==> config.mk <==
export PLATFORM = asap7
export DESIGN_NAME = gray_rgb_frame_ctrl
export DESIGN_NICKNAME = d
export VERILOG_FILES = /design/src/rtl/gray_rgb_frame_ctrl.sv
export SDC_FILE = /design/constraint.sdc
export NUM_CORES = 1
export LEC_CHECK = 0
export ABC_AREA = 1
export BUFFER_PORTS_ARGS = -buffer_cell BUFx3_ASAP7_75t_R
export CORE_UTILIZATION = 50
export CORNER = BC
export CTS_BUF_LIST = BUFx8_ASAP7_75t_R
export DETAILED_ROUTE_END_ITERATION = 10
export PLACE_DENSITY = 0.75
export SLEW_MARGIN = 20
export SYNTH_ARGS = -nofsm -noshare
export SYNTH_HDL_FRONTEND = slang
export SYNTH_SLANG_ARGS = --single-unit
==> constraint.sdc <==
# times in ps, capacitances in fF
create_clock -name clk -period 230 [get_ports clk]
set_input_delay 11.5 -clock clk [delete_from_list [all_inputs] [get_ports clk]]
set_output_delay 11.5 -clock clk [all_outputs]
set_load 2 [all_outputs]
==> src/rtl/gray_rgb_frame_ctrl.sv <==
`default_nettype none
// ============================================================================
// Module   : gray_rgb_frame_ctrl
// Purpose  : Frame sequencer for the grayscale-to-RGB output stage. It walks
//            the grayscale buffer in raster order and aligns the converter
//            valid strobe to the BRAM read latency. It also writes converter
//            results to the RGB buffer, counts in-flight pixels and reports
//            frame completion and protocol errors.
// Ports    : clk, rst                 - clock, synchronous active-high reset
//            start_i, pause_i         - frame start (IDLE only), issue stall
//            gray_en_o, gray_addr_o   - grayscale BRAM read port
//            conv_valid_o             - converter input strobe
//            conv_done_i, conv_*_i    - converter result handshake and data
//            wr_en_o, wr_addr_o,
//            wr_data_o                - RGB buffer write port, {r,g,b}
//            busy_o, frame_done_o,
//            err_o                    - status (err_o is sticky)
// Revision : 1.0 - initial release
// ============================================================================
module gray_rgb_frame_ctrl #(
    parameter int IMG_W  = 640,
    parameter int IMG_H  = 480,
    parameter int ADDR_W = 19,
    parameter int RD_LAT = 1
) (
    input  logic              clk,
    input  logic              rst,
    input  logic              start_i,
    input  logic              pause_i,
    output logic              gray_en_o,
    output logic [ADDR_W-1:0] gray_addr_o,
    output logic              conv_valid_o,
    input  logic              conv_done_i,
    input  logic [7:0]        conv_r_i,
    input  logic [7:0]        conv_g_i,
    input  logic [7:0]        conv_b_i,
    output logic              wr_en_o,
    output logic [ADDR_W-1:0] wr_addr_o,
    output logic [23:0]       wr_data_o,
    output logic              busy_o,
    output logic              frame_done_o,
    output logic              err_o
);

    localparam int                c_NPIX  = IMG_W * IMG_H;
    localparam logic [ADDR_W-1:0] c_LAST  = ADDR_W'(c_NPIX - 1);
    localparam int                c_OUT_W = $clog2(RD_LAT + 3) + 1;

    typedef enum logic [1:0] {
        S_IDLE  = 2'd0,
        S_RUN   = 2'd1,
        S_DRAIN = 2'd2,
        S_DONE  = 2'd3
    } state_t;

    state_t             r_state;
    logic [ADDR_W-1:0]  r_rd_cnt;
    logic [ADDR_W-1:0]  r_wr_cnt;
    logic [RD_LAT-1:0]  r_vdly;
    logic [c_OUT_W-1:0] r_outstanding;
    logic               r_wr_en;
    logic [ADDR_W-1:0]  r_wr_addr;
    logic [23:0]        r_wr_data;
    logic               r_busy;
    logic               r_frame_done;
    logic               r_err;

    logic               w_issue;
    logic [c_OUT_W-1:0] w_pending;
    logic               w_accept;

    // Issue is decided in the same cycle as pause_i so a pause stalls the
    // very next address without a cycle of skid.
    assign w_issue = (r_state == S_RUN) && !pause_i;

    // The outstanding counter releases a pixel when its write retires, one
    // cycle after the converter answered. Subtracting the write in flight
    // gives the number of pixels still waiting for an answer, which is what
    // decides whether a conv_done_i is legitimate.
    assign w_pending = r_outstanding - {{(c_OUT_W-1){1'b0}}, r_wr_en};
    assign w_accept  = conv_done_i && (w_pending != '0);

    // Valid strobe delay line, RD_LAT stages deep.
    generate
        if (RD_LAT == 1) begin : g_vdly_single
            always_ff @(posedge clk) begin
                if (rst) r_vdly <= '0;
                else     r_vdly <= w_issue;
            end
        end else begin : g_vdly_multi
            always_ff @(posedge clk) begin
                if (rst) r_vdly <= '0;
                else     r_vdly <= {r_vdly[RD_LAT-2:0], w_issue};
            end
        end
    endgenerate

    always_ff @(posedge clk) begin
        if (rst) begin
            r_state       <= S_IDLE;
            r_rd_cnt      <= '0;
            r_wr_cnt      <= '0;
            r_outstanding <= '0;
            r_wr_en       <= 1'b0;
            r_wr_addr     <= '0;
            r_wr_data     <= '0;
            r_busy        <= 1'b0;
            r_frame_done  <= 1'b0;
            r_err         <= 1'b0;
        end else begin
            // Write stage
            r_wr_en <= w_accept;
            if (w_accept) begin
                r_wr_addr <= r_wr_cnt;
                r_wr_data <= {conv_r_i, conv_g_i, conv_b_i};
                r_wr_cnt  <= r_wr_cnt + ADDR_W'(1);
            end
            if (conv_done_i && !w_accept) begin
                r_err <= 1'b1;
            end

            r_outstanding <= r_outstanding
                             + {{(c_OUT_W-1){1'b0}}, w_issue}
                             - {{(c_OUT_W-1){1'b0}}, r_wr_en};

            // Frame sequencing
            case (r_state)
                S_IDLE: begin
                    if (start_i) begin
                        r_state  <= S_RUN;
                        r_rd_cnt <= '0;
                        r_wr_cnt <= '0;
                        r_busy   <= 1'b1;
                    end
                end
                S_RUN: begin
                    if (w_issue) begin
                        r_rd_cnt <= r_rd_cnt + ADDR_W'(1);
                        if (r_rd_cnt == c_LAST) begin
                            r_state <= S_DRAIN;
                        end
                    end
                end
                S_DRAIN: begin
                    if (r_outstanding == '0) begin
                        r_state      <= S_DONE;
                        r_busy       <= 1'b0;
                        r_frame_done <= 1'b1;
                    end
                end
                S_DONE: begin
                    r_state      <= S_IDLE;
                    r_frame_done <= 1'b0;
                end
                default: begin
                    r_state <= S_IDLE;
                end
            endcase
        end
    end

    assign gray_en_o    = w_issue;
    assign gray_addr_o  = r_rd_cnt;
    assign conv_valid_o = r_vdly[RD_LAT-1];
    assign wr_en_o      = r_wr_en;
    assign wr_addr_o    = r_wr_addr;
    assign wr_data_o    = r_wr_data;
    assign busy_o       = r_busy;
    assign frame_done_o = r_frame_done;
    assign err_o        = r_err;

endmodule
`default_nettype wire

# Word-level counts from Yosys, hierarchy flattened
# Index checks and enable logic that the tools add are counted.
dict set report word_totals {
  n_memories 0
  latch_bits 0
  in_bits 29
  word_cells 55
  mem_bits_rw 0
  regBits 91
  romBits 0
  out_inout_bits 68
}
dict set report classes {
  n_reduce_logical 15
  mul 0
  n_div 0
  n_bitwise 0
  addsub 5
  shifts 0
  magnitude_cmp 0
  eq_ne 8
  n_mux 16
}
# op count
set op_table {}
lappend op_table {{19-bit 2-to-1 mux} 5}
lappend op_table {{19-bit by 1-bit adder with 19-bit output (second input constant)} 2}
lappend op_table {{19-bit one-hot mux with 2 select lines} 1}
lappend op_table {{19-bit == test (second input constant)} 1}
lappend op_table {{2-bit 2-to-1 mux} 4}
lappend op_table {{2-bit one-hot mux with 4 select lines} 1}
lappend op_table {{2-bit != test (second input constant)} 3}
lappend op_table {{3-bit AND reduction} 2}
lappend op_table {{2-bit nonzero test} 3}
lappend op_table {{3-bit by 1-bit subtractor with 3-bit output} 2}
lappend op_table {{2-bit == test (second input constant)} 2}
lappend op_table {{1-bit one-hot mux with 2 select lines} 2}
lappend op_table {{4-bit AND reduction} 1}
lappend op_table {{3-bit by 1-bit adder with 3-bit output} 1}
lappend op_table {{1-bit logical AND} 3}
lappend op_table {{3-bit zero test} 1}
lappend op_table {{1-bit 2-to-1 mux} 3}
lappend op_table {{3-bit nonzero test} 1}
lappend op_table {{2-bit by 1-bit == test with 1-bit output (second input constant)} 1}
lappend op_table {{1-bit zero test} 2}
lappend op_table {{2-bit zero test} 1}
lappend op_table {{2-bit by 1-bit != test with 1-bit output (second input constant)} 1}
lappend op_table {{2-bit AND reduction} 1}

# Depth between registers and ports, before layout
# Gate-level depths: netlist of run 1.
dict set report depth {
  ltp_word 6
  ltp_mapped 9
  mapped_depth_nobuf 9
}

# Least setup slack after synthesis of run 1
# OpenSTA, ideal clock, no wires.
dict set report synth_path {
  path_type {reg-to-reg}
  startpoint {register r_state[1]}
  endpoint {register r_rd_cnt[7], in the netlist gray_addr_o[7]}
  required_time_ps 215.0
  path_buffers 0
  arrival_ps 182.2
  slack_ps 32.7
  stages_incl_launch_ff 10
  setup_time_ps 15.0
  synth_period_minus_slack_ps 197.3
  cell_sequence {DFFHQNx1 -> INVx1 -> NOR2x1 -> NAND2x2 -> NAND2x2 -> NAND2x1 -> INVx3 -> NAND2x1 -> NAND2x1 -> AOI21x1}
}
dict set report synth_between {
  elab_chain_len 4
  word_cells_on_any_way 8
  cone_classes {eq/ne: 3; mux: 1; reduce/logical: 4}
}
# item line_no
set synth_lines {}
lappend synth_lines {{start, declared} 56} ;# state_t r_state;
lappend synth_lines {{start signal, assigned} 100} ;# r_state <= S_IDLE;
lappend synth_lines {{start signal, assigned} 130} ;# r_state <= S_RUN;
lappend synth_lines {{start signal, assigned} 140} ;# r_state <= S_DRAIN;
lappend synth_lines {{2-bit by 1-bit == test with 1-bit output} {74, 127}}
lappend synth_lines {{1-bit logical AND} 74} ;# assign w_issue = (r_state == S_RUN) && !pause_i;
lappend synth_lines {{2-bit != test (no source line)} n/a}
lappend synth_lines {{3-bit AND reduction (no source line)} n/a}
lappend synth_lines {{end signal, assigned} 138} ;# r_rd_cnt <= r_rd_cnt + ADDR_W'(1);
lappend synth_lines {{end, declared} 57} ;# logic [ADDR_W-1:0] r_rd_cnt;
# Parallel ways exist; a longest one is shown, timed or not.
# A chain may end at the register's enable or synchronous reset.

# Worst setup path after layout of run 1
dict set report layout_path {
  startpoint {register r_outstanding[1]}
  endpoint {register r_wr_addr[9], in the netlist wr_addr_o[9]}
}
dict set report layout_between {
  elab_chain_len 3
}
# item line_no
set layout_lines {}
lappend layout_lines {{start, declared} 60} ;# logic [c_OUT_W-1:0] r_outstanding;
lappend layout_lines {{start signal, assigned} 122} ;# r_outstanding <= r_outstanding
lappend layout_lines {{3-bit by 1-bit subtractor with 3-bit output} 80} ;# assign w_pending = r_outstanding - {{(c_OUT_W-1){1'b0}}, r_wr_en};
lappend layout_lines {{3-bit nonzero test} 81} ;# assign w_accept = conv_done_i && (w_pending != '0);
lappend layout_lines {{1-bit logical AND} 81}
lappend layout_lines {{end signal, assigned} 114} ;# r_wr_addr <= r_wr_cnt;
lappend layout_lines {{end, declared} 62} ;# logic [ADDR_W-1:0] r_wr_addr;
# Every way passes these cells.

==> impl_results.md, run 1 <==
- Arrival time worst endpoint: 242 ps
- Hold WS: 1.53 ps
- Root Buffer: BUFx8
- Pre-CTS setup slack: 24.5 ps
- Filler cell count: 665
- Clock Sinks: 91
- PwrDens: 27100 nW/um^2
- Avg Cell Area, Syn: 0.122 sq um
- LEAKAGE: 47.1 nW
- Outcome: complete, no violations
- RePlAce Congestion: 0.536
- Syn. warnings: 1
- Crit Path Category: reg2reg
- Sw Ratio: 0.312
- Crit path required time: 264 ps
- Synth Net Count: 544
- Full die area: 175 sq um
- Final worst-path cycle share: 0.903
- Width of the chip: 13.2 microns
- Max Clock Skew: 2.37 ps
- Synth top area share: 0.421
- P_int: 1.44 mW
- Comb pwr share: 0.381
- Post-DR vias/cell: 6.19
- RSZ-0062 raised after global routing: false
- Fraction of layout cells with a size suffix above 1: 0.386
- Synth top cells by count: 97 x INVx1, 91 x DFFHQNx1, 82 x OA21x2
- Initial DRC Count: 28
- Area contributors post-synth: DFFHQNx1 42%, OA21x2 13%, NOR2x1 7.8%
- Reg power frac: 0.419
- Die H: 13.2 microns
- Post-CTS setup buffer count: 0
- Final min period: 208 ps
- Final Max Slew Viols: 0
- M4 WL: 71 microns
- Design Area, Final: 77.4 sq um
- Antenna Diode Count: 0
- FMAX: 4.82 GHz
- Post-Syn Area: 63.0 sq um
- Setup violators final: 0
- Slew @ Worst Pin: 91.1 ps
- Crit path launch type: flip-flop
- Worst-case reg-to-reg path depth: 6
- Final setup margin: 22.4 ps
- Core Region: 124 sq um
- Post-DRT Antenna Nets: 0
- Final nets: 668
- Synth Instances: 514
- DRT M2 WL: 494 microns
- Yosys cell types: 25
- Via count: 4483
- CTS tree: built
- Post-synth top flop: DFFHQNx1
- CTS Buf Count: 9
- Total Routing Usage GR: 0.0849
- Final core occ: 0.625
- Hold depth: 3
- Relative slew slack: 0.715
- HPWL after DPL: 871 microns
- Synth Register Bits: 91
- P_sw: 654 uW
- Total gr overflow: 0
- Critical Path Fanout Max: 51
- Path type of the worst min-delay path: in2reg
- Hold Fails Final Rpt: 0
- Global-route wire length before repair: 1980 microns
- Seq/Total Area, Yosys: 0.421
- Placed Area: 73.2 sq um
- DRC viols: 0
- Row cnt: 41
- Count of port buffers added during placement: 96
- Clk pwr share: 0.200
- Routed wire length: 1170 microns
- Async S/R FF share, synth: 0
- Bufs on Longest Clock Path: 2
- Max-cap violations: 0
- Htree depth: 3
- M3 wire length: 549 microns
- Number of global-route vias before repair: 4454
- Layout area overhead: 22.9%
- Initial Util: 0.509
- TNS Setup: 0 ps
- Crit. End Element: flip-flop
- Most common cell in the netlist: INVx1
- Worst skew pair latency: 41 ps
- Pin count of the biggest net entering global routing: 52
- I/O Pins: 97
- Drt pass-1 iters: 3
- DR WL/cell: 1.61 microns
- CTS clk-pin slew, worst paths: 13 ps
- Worst VDD drop: 16.9 mV
- Cell taking the most area after synthesis: DFFHQNx1
-- power groups by stage --
| stage | registers [mW] | logic, mW | clock network, mW |
|---|---|---|---|
| CTS | 0.880 | 0.806 | 0.426 |
| detailed placement | 0.901 | 0.791 | 0 |
| finish | 0.879 | 0.799 | 0.420 |
| global route | 0.885 | 0.838 | 0.446 |
| floorplan | 0.894 | 0.568 | 0 |
| global placement | 0.899 | 0.786 | 0 |
-- layout make-up --
type / count / area, sq um / area share
Clock inverter: 4 / 0.219 / 0.00283
Timing Repair Buffer: 132 / 11.3 / 0.146
Clock buffer: 11 / 1.92 / 0.0249
Inverter: 101 / 4.49 / 0.0580
Tap cell: 82 / 2.39 / 0.0309
Sequential cell: 91 / 26.5 / 0.343
Multi-Input combinational cell: 303 / 30.5 / 0.395
-- layout by cell type, fill, tap and decap left out --
master    instances
AOI211x1          4
OR4x1             2
AND4x1            4
DFFHQNx1         91
OR3x1             1
XOR2x2            2
INVx3             2
BUFx8            11
AND3x1           17
NAND2x2           2
OAI21x1          11
INVx1            99
OA211x2           1
NAND2x1          50
NOR3x1            6
NAND3x1           6
BUFx3           103
BUFx6f            2
BUFx2            27
NOR2x1           56
AND2x2           12
FAx1              1
OA21x2           82
AOI21x1          25
INVx2             4
AO21x1           20
OAI22x1           1
-- worst paths after layout --
kind | startpoint | end | slack [ps]
min reg2reg | wr_addr_o[4] | wr_addr_o[4] | 37
max reg2reg | r_outstanding[1] | wr_addr_o[9] | 22
min | rst | wr_addr_o[8] | 2
max | r_outstanding[1] | wr_addr_o[9] | 22
-- sequential cells by signal, summed over array words and instances, names as in the netlist --
name           flops
wr_addr_o         19
busy_o             1
conv_valid_o       1
r_state            2
err_o              1
r_wr_cnt          19
frame_done_o       1
wr_data_o         24
r_outstanding      3
gray_addr_o       19
wr_en_o            1
-- worst max-delay path, cell delays in order, from the launching register on --
cell and delay (ps):
DFFHQNx1 47, AND2x2 20, INVx1 10, OAI21x1 25, BUFx6f 31, OA21x2 29, OA21x2 16
-- timing repair --
item                                   in CTS  in global routing
gates resized for setup                     0                  0
setup endpoints to repair                   0                  0
hold buffers                               27                  0
endpoints found under the hold margin      34                  0
-- per-layer routing --
metal,vias to the layer above,global-route usage,part of all wire
M7,-,0,0
M6,0,0,0
M5,0,0.0358,0.045
M4,62,0.0208,0.061
M3,207,0.163,0.47
M2,2352,0.199,0.42
M1,1862,-,-
-- metrics by stage --
| stage | std cells | power (mW) |
|---|---|---|
| finish | 724 | 2.10 |
| CTS | 724 | 2.11 |
| detailed placement | 682 | 1.69 |
| global route | 724 | 2.17 |
| global placement | 682 | 1.68 |
| floorplan | 514 | 1.46 |
-- cell families after synthesis --
family / Yosys count / share of synthesized area
compound gates: 144 / 0.243
flops: 91 / 0.421
fa+ha+maj: 1 / 0.00324
buf+inv: 120 / 0.0936
xor+xnor: 2 / 0.00509
simple gates: 156 / 0.234
Note: power is estimated with default switching activity, not from simulation.
==> run 2: changes to the inputs <==
--- a/config.mk
+++ b/config.mk
@@ -5,8 +5,8 @@
 export SDC_FILE = /design/constraint.sdc
 export NUM_CORES = 1
 export LEC_CHECK = 0
-export ABC_AREA = 1
 export BUFFER_PORTS_ARGS = -buffer_cell BUFx3_ASAP7_75t_R
+export CORE_ASPECT_RATIO = 0.7
 export CORE_UTILIZATION = 50
 export CORNER = BC
 export CTS_BUF_LIST = BUFx8_ASAP7_75t_R
==> impl_results.md, run 2 <==
- Width of the chip: 14.9 microns
- Hold WS: 5.16 ps
- Synth Net Count: 477
- R2R Path End: r_wr_cnt[11]
- Clock Sinks: 91
- DRC viols: 0
- Pre-CTS setup slack: 9.27 ps
- Number of global-route vias before repair: 3828
- Worst VDD drop: 7.26 mV
- I/O Pins: 97
- GR Util M2: 0.184
- Post-DR vias/cell: 6.54
- Grt M4 use: 0.0312
- TNS Setup: 0 ps
- Final Max Slew Viols: 0
- Synth top cells by count: 91 x DFFHQNx1, 81 x INVx1, 46 x OA211x2
- Avg Cell Area, Syn: 0.130 sq um
- Htree depth: 3
- Hold Fails Final Rpt: 0
- Crit. End Element: flip-flop
- Slew @ Worst Pin: 93.0 ps
- Commonest non-fill, non-tap cell in the layout: BUFx3
- Crit path launch type: flip-flop
- Crit path required time: 264 ps
- Synth Register Bits: 91
- CTS clk-pin slew, worst paths: 14 ps
- Core Region: 115 sq um
- Post-DRT Antenna Nets: 0
- FF-to-FF Start: r_wr_cnt[0]
- Crit path from: r_wr_cnt[0]
- Area contributors post-synth: DFFHQNx1 46%, OA211x2 9.2%, INVx1 6.1%
- FMAX: 4.59 GHz
- Max Clock Skew: 2.19 ps
- Critical Path Fanout Max: 6
- Hold Path Origin: conv_b_i[7]
- Total gr overflow: 0
- DR WL/cell: 1.69 microns
- Row cnt: 33
- CP max stage cell: DFFHQNx1
- Initial Util: 0.508
- HPWL after DPL: 762 microns
- RSZ-0062 raised after global routing: false
- Worst-case reg-to-reg path depth: 6
- Outcome: complete, no violations
- Final min period: 218 ps
- Synth top area share: 0.456
- Via count: 4053
- CTS Buf Count: 9
- Final worst-path cycle share: 0.948
- M3 Use GR: 0.141
- Final nets: 579
- Async S/R FF share, synth: 0
- Relative slew slack: 0.709
- Setup violators final: 0
- Pin count of the biggest net entering global routing: 53
- Max reg flops: 24
- Total Routing Usage GR: 0.0782
- Crit Path Category: reg2reg
- Fraction of layout cells with a size suffix above 1: 0.486
- Post-CTS setup buffer count: 0
- Final setup margin: 12.1 ps
- Seq/Total Area, Yosys: 0.456
- Path type of the worst min-delay path: in2reg
- Bufs on Longest Clock Path: 2
- RePlAce Congestion: 0.554
- Placed Area: 68.1 sq um
- Global-route wire length before repair: 1710 microns
- R2R setup slack: 12 ps
- Most common cell in the netlist: DFFHQNx1
- Layout area overhead: 21.3%
- Worst stage delay on the critical path: 45 ps
- Design Area, Final: 70.6 sq um
- Syn. warnings: 1
- Full die area: 164 sq um
- Post-synth top flop: DFFHQNx1
- Synth Instances: 447
- Cell taking the most area after synthesis: DFFHQNx1
- Routed wire length: 1050 microns
- Drt pass-1 iters: 4
- CP endpoint: r_wr_cnt[11]
- LEAKAGE: 49.2 nW
- PwrDens: 30000 nW/um^2
- Most frequent cells in the layout: 112 x BUFx3, 91 x DFFHQNx1, 81 x INVx1, 46 x OA211x2, 32 x NAND2x1
- Critical Path Most Common Cell: OR4x1
- Initial DRC Count: 94
- Root Buffer: BUFx8
- Count of port buffers added during placement: 96
- Die H: 11.0 microns
- Worst skew pair latency: 41 ps
- CTS tree: built
- Antenna Diode Count: 0
- Max-cap violations: 0
- CP Cell Sequence: OR4x1, OR4x1, BUFx3, OR5x1, XNOR2x2, AND2x2
- Gr busiest metal: M2
- Overall Power: 2.12 mW
- Post-Syn Area: 58.2 sq um
- Arrival time worst endpoint: 252 ps
- Yosys cell types: 28
-- run 2: how the worst min path moves through the flow --
stage / slack [ps] / to / cells after the start
after floorplan: 24 / r_state[0] / 2
after global placement: 24 / r_state[0] / 2
after detailed placement: 24 / r_state[0] / 2
after CTS: 5 / wr_data_o[12] / 3
after global routing: 4 / wr_data_o[12] / 3
final: 5 / wr_data_o[7] / 3
-- run 2: layout make-up --
class / count / area [sq um]
well taps: 66 / 1.92
clock buffers: 10 / 1.75
repair buffers: 118 / 10.4
fillers: 605 / 43.9
multi-input cells: 248 / 26.0
clock inverters: 6 / 0.481
inverters: 81 / 3.54
flip-flops and latches: 91 / 26.5
-- run 2: through the flow --
stage                     utilization  std cells
after floorplan                     -        447
after global placement          0.595        600
after detailed placement        0.595        600
after CTS                       0.617        620
after global routing            0.617        620
final                           0.617        620
-- run 2: logic make-up after synthesis --
family / after synthesis / synth area share
xor+xnor: 19 / 0.0526
compound gates: 71 / 0.139
flops: 91 / 0.456
simple gates: 157 / 0.251
fa+ha+maj: 1 / 0.00351
buf+inv: 108 / 0.0977
-- run 2: timing repair --
item                                   4_1_cts  5_1_grt
endpoints found under the hold margin        5        0
resized for setup                            0        0
hold buffers                                 4        0
-- run 2: routing by layer --
layer	part of all wire	routed length, microns	up-vias
M2	0.43	456	2120
M7	0	0	-
M1	-	-	1661
M4	0.079	83	68
M6	0	0	0
M3	0.44	465	204
M5	0.043	45	0
-- run 2: power by group --
group          switching, mW  internal [mW]  leakage, nW
combinational          0.384          0.422         32.5
sequential            0.0565          0.832         14.9
clock                  0.217          0.211         1.86
-- run 2: worst max-delay path, delay by kind of cell, from the launching register on --
family / cells / cell delay, ps
xor+xnor: 1 / 22
buf+inv: 1 / 22
flops: 1 / 45
simple gates: 4 / 120
==> run 3: changes to the inputs <==
--- a/config.mk
+++ b/config.mk
@@ -6,12 +6,14 @@
 export NUM_CORES = 1
 export LEC_CHECK = 0
 export BUFFER_PORTS_ARGS = -buffer_cell BUFx3_ASAP7_75t_R
+export CELL_PAD_IN_SITES_DETAIL_PLACEMENT = 0
+export CELL_PAD_IN_SITES_GLOBAL_PLACEMENT = 2
 export CORE_ASPECT_RATIO = 0.7
-export CORE_UTILIZATION = 50
+export CORE_UTILIZATION = 36
 export CORNER = BC
 export CTS_BUF_LIST = BUFx8_ASAP7_75t_R
 export DETAILED_ROUTE_END_ITERATION = 10
-export PLACE_DENSITY = 0.75
+export PLACE_DENSITY_LB_ADDON = 0.1
 export SLEW_MARGIN = 20
 export SYNTH_ARGS = -nofsm -noshare
 export SYNTH_HDL_FRONTEND = slang
==> impl_results.md, run 3 (synthesized netlist as in run 2, its figures left out) <==
- Outcome: complete, no violations
- Die H: 12.6 microns
- Arrival time worst endpoint: 246 ps
- Final nets: 581
- Post-DR vias/cell: 6.36
- Htree depth: 3
- Commonest non-fill, non-tap cell in the layout: BUFx3
- Slew @ Worst Pin: 107 ps
- Post-DRT Antenna Nets: 0
- Bufs on Longest Clock Path: 2
- RSZ-0062 raised after global routing: false
- Worst skew pair latency: 42 ps
- Crit path from: r_wr_cnt[2]
- TNS Setup: 0 ps
- Total Routing Usage GR: 0.0656
- Root Buffer: BUFx8
- Max Clock Skew: 3.00 ps
- CTS tree: built
- Antenna Diode Count: 0
- Hold Path Origin: conv_g_i[5]
- Full die area: 217 sq um
- Register Area: 26.5 sq um
- Hold WS: 5.33 ps
- Worst VDD drop: 9.07 mV
- Count of port buffers added during placement: 96
- Worst-case reg-to-reg path depth: 6
- Fraction of layout cells with a size suffix above 1: 0.487
- Critical Path Fanout Max: 9
- Row cnt: 39
- Routed wire length: 1130 microns
- Max-cap violations: 0
- Crit path required time: 265 ps
- Layout area overhead: 22.4%
- Hold Fails Final Rpt: 0
- Core Region: 159 sq um
- Crit Path Category: reg2reg
- Final worst-path cycle share: 0.920
- Relative slew slack: 0.666
- Filler cell count: 806
- R2R setup slack: 18 ps
- CP Cell Sequence: OR4x1, OR4x1, BUFx3, OR5x1, XNOR2x2, AND2x2
- DR WL/cell: 1.79 microns
- CTS clk-pin slew, worst paths: 14 ps
- Max reg flops: 24
- FMAX: 4.72 GHz
- Clock Sinks: 91
- Final Max Slew Viols: 0
- Width of the chip: 17.2 microns
- FF-to-FF Start: r_wr_cnt[2]
- Worst stage delay on the critical path: 43 ps
- RePlAce Congestion: 0.518
- Footprint of the multi-input gates: 26.0 sq um
- DRC viols: 0
- Via count: 4033
- Setup violators final: 0
- HPWL after DPL: 801 microns
- Crit. End Element: flip-flop
- I/O Pins: 97
- Critical Path Most Common Cell: OR4x1
- Final min period: 212 ps
- Most frequent cells in the layout: 112 x BUFx3, 91 x DFFHQNx1, 81 x INVx1, 46 x OA211x2, 32 x NAND2x1
- Path type of the worst min-delay path: in2reg
- R2R Path End: r_wr_cnt[11]
- CTS Buf Count: 9
- Hold depth: 3
- Total gr overflow: 0
- Number of global-route vias before repair: 3871
- Hold path endpoint: wr_data_o[13]
- Global-route wire length before repair: 1850 microns
- Drt pass-1 iters: 4
- Crit path launch type: flip-flop
- Initial DRC Count: 90
- PwrDens: 30200 nW/um^2
- LEAKAGE: 49.6 nW
- Pin count of the biggest net entering global routing: 53
- CP max stage cell: DFFHQNx1
- Initial Util: 0.366
-- run 3: changes by cell type in the layout (fill, tap and decap cells not counted), sizes merged --
cell and change:
BUF +2
-- run 3: how the worst max path moves through the flow --
| stage | cells after the start | slack [ps] | endpoint |
|---|---|---|---|
| after global routing | 6 | 13 | r_wr_cnt[11] |
| after CTS | 6 | 19 | r_wr_cnt[11] |
| after floorplan | 6 | 11 | r_state[1] |
| after detailed placement | 6 | 14 | r_wr_cnt[11] |
| after global placement | 6 | 15 | r_wr_cnt[11] |
| final | 6 | 18 | r_wr_cnt[11] |
-- run 3: stage by stage --
stage	cell area [sq um]	power, mW	setup slack [ps]	std cells	util
2_1_floorplan	58.2	1.48	10.9	447	-
3_3_place_gp	68.7	1.74	15.0	614	0.432
3_5_place_dp	68.7	1.74	14.2	614	0.432
4_1_cts	71.3	2.17	18.9	634	0.448
5_1_grt	71.3	2.23	13.0	634	0.448
6_report	71.3	2.15	18.3	634	0.448
-- run 3: area by class of cell --
class / instances / area share
Sequential cell: 91 / 0.372
Multi-Input combinational cell: 248 / 0.365
Timing Repair Buffer: 120 / 0.150
Inverter: 81 / 0.0497
Tap cell: 78 / 0.0319
Clock buffer: 10 / 0.0246
Clock inverter: 6 / 0.00675
-- run 3: routing by layer --
layer | wire length (microns) | vias up | track usage
M7 | 0 | - | 0
M6 | 0 | 0 | 0
M5 | 43 | 0 | 0.0191
M4 | 80 | 68 | 0.0297
M3 | 474 | 193 | 0.112
M2 | 537 | 2107 | 0.163
M1 | - | 1665 | -
-- run 3: power breakdown --
part	internal [mW]	switching, mW
Combinational	0.440	0.395
Sequential	0.832	0.0519
Clock	0.211	0.220
-- run 3: critical path, delay by kind of cell (launching register included) --
kind / cells / cell delay [ps]
flops: 1 / 43
xor+xnor: 1 / 22
simple gates: 4 / 118
buf+inv: 1 / 20
-- run 3: repair_timing --
action	4_1_cts	5_1_grt
hold buffers	4	0
gates resized for setup	0	0
hold endpoints to repair	5	0
setup endpoints to repair	0	0
setup buffers	0	0
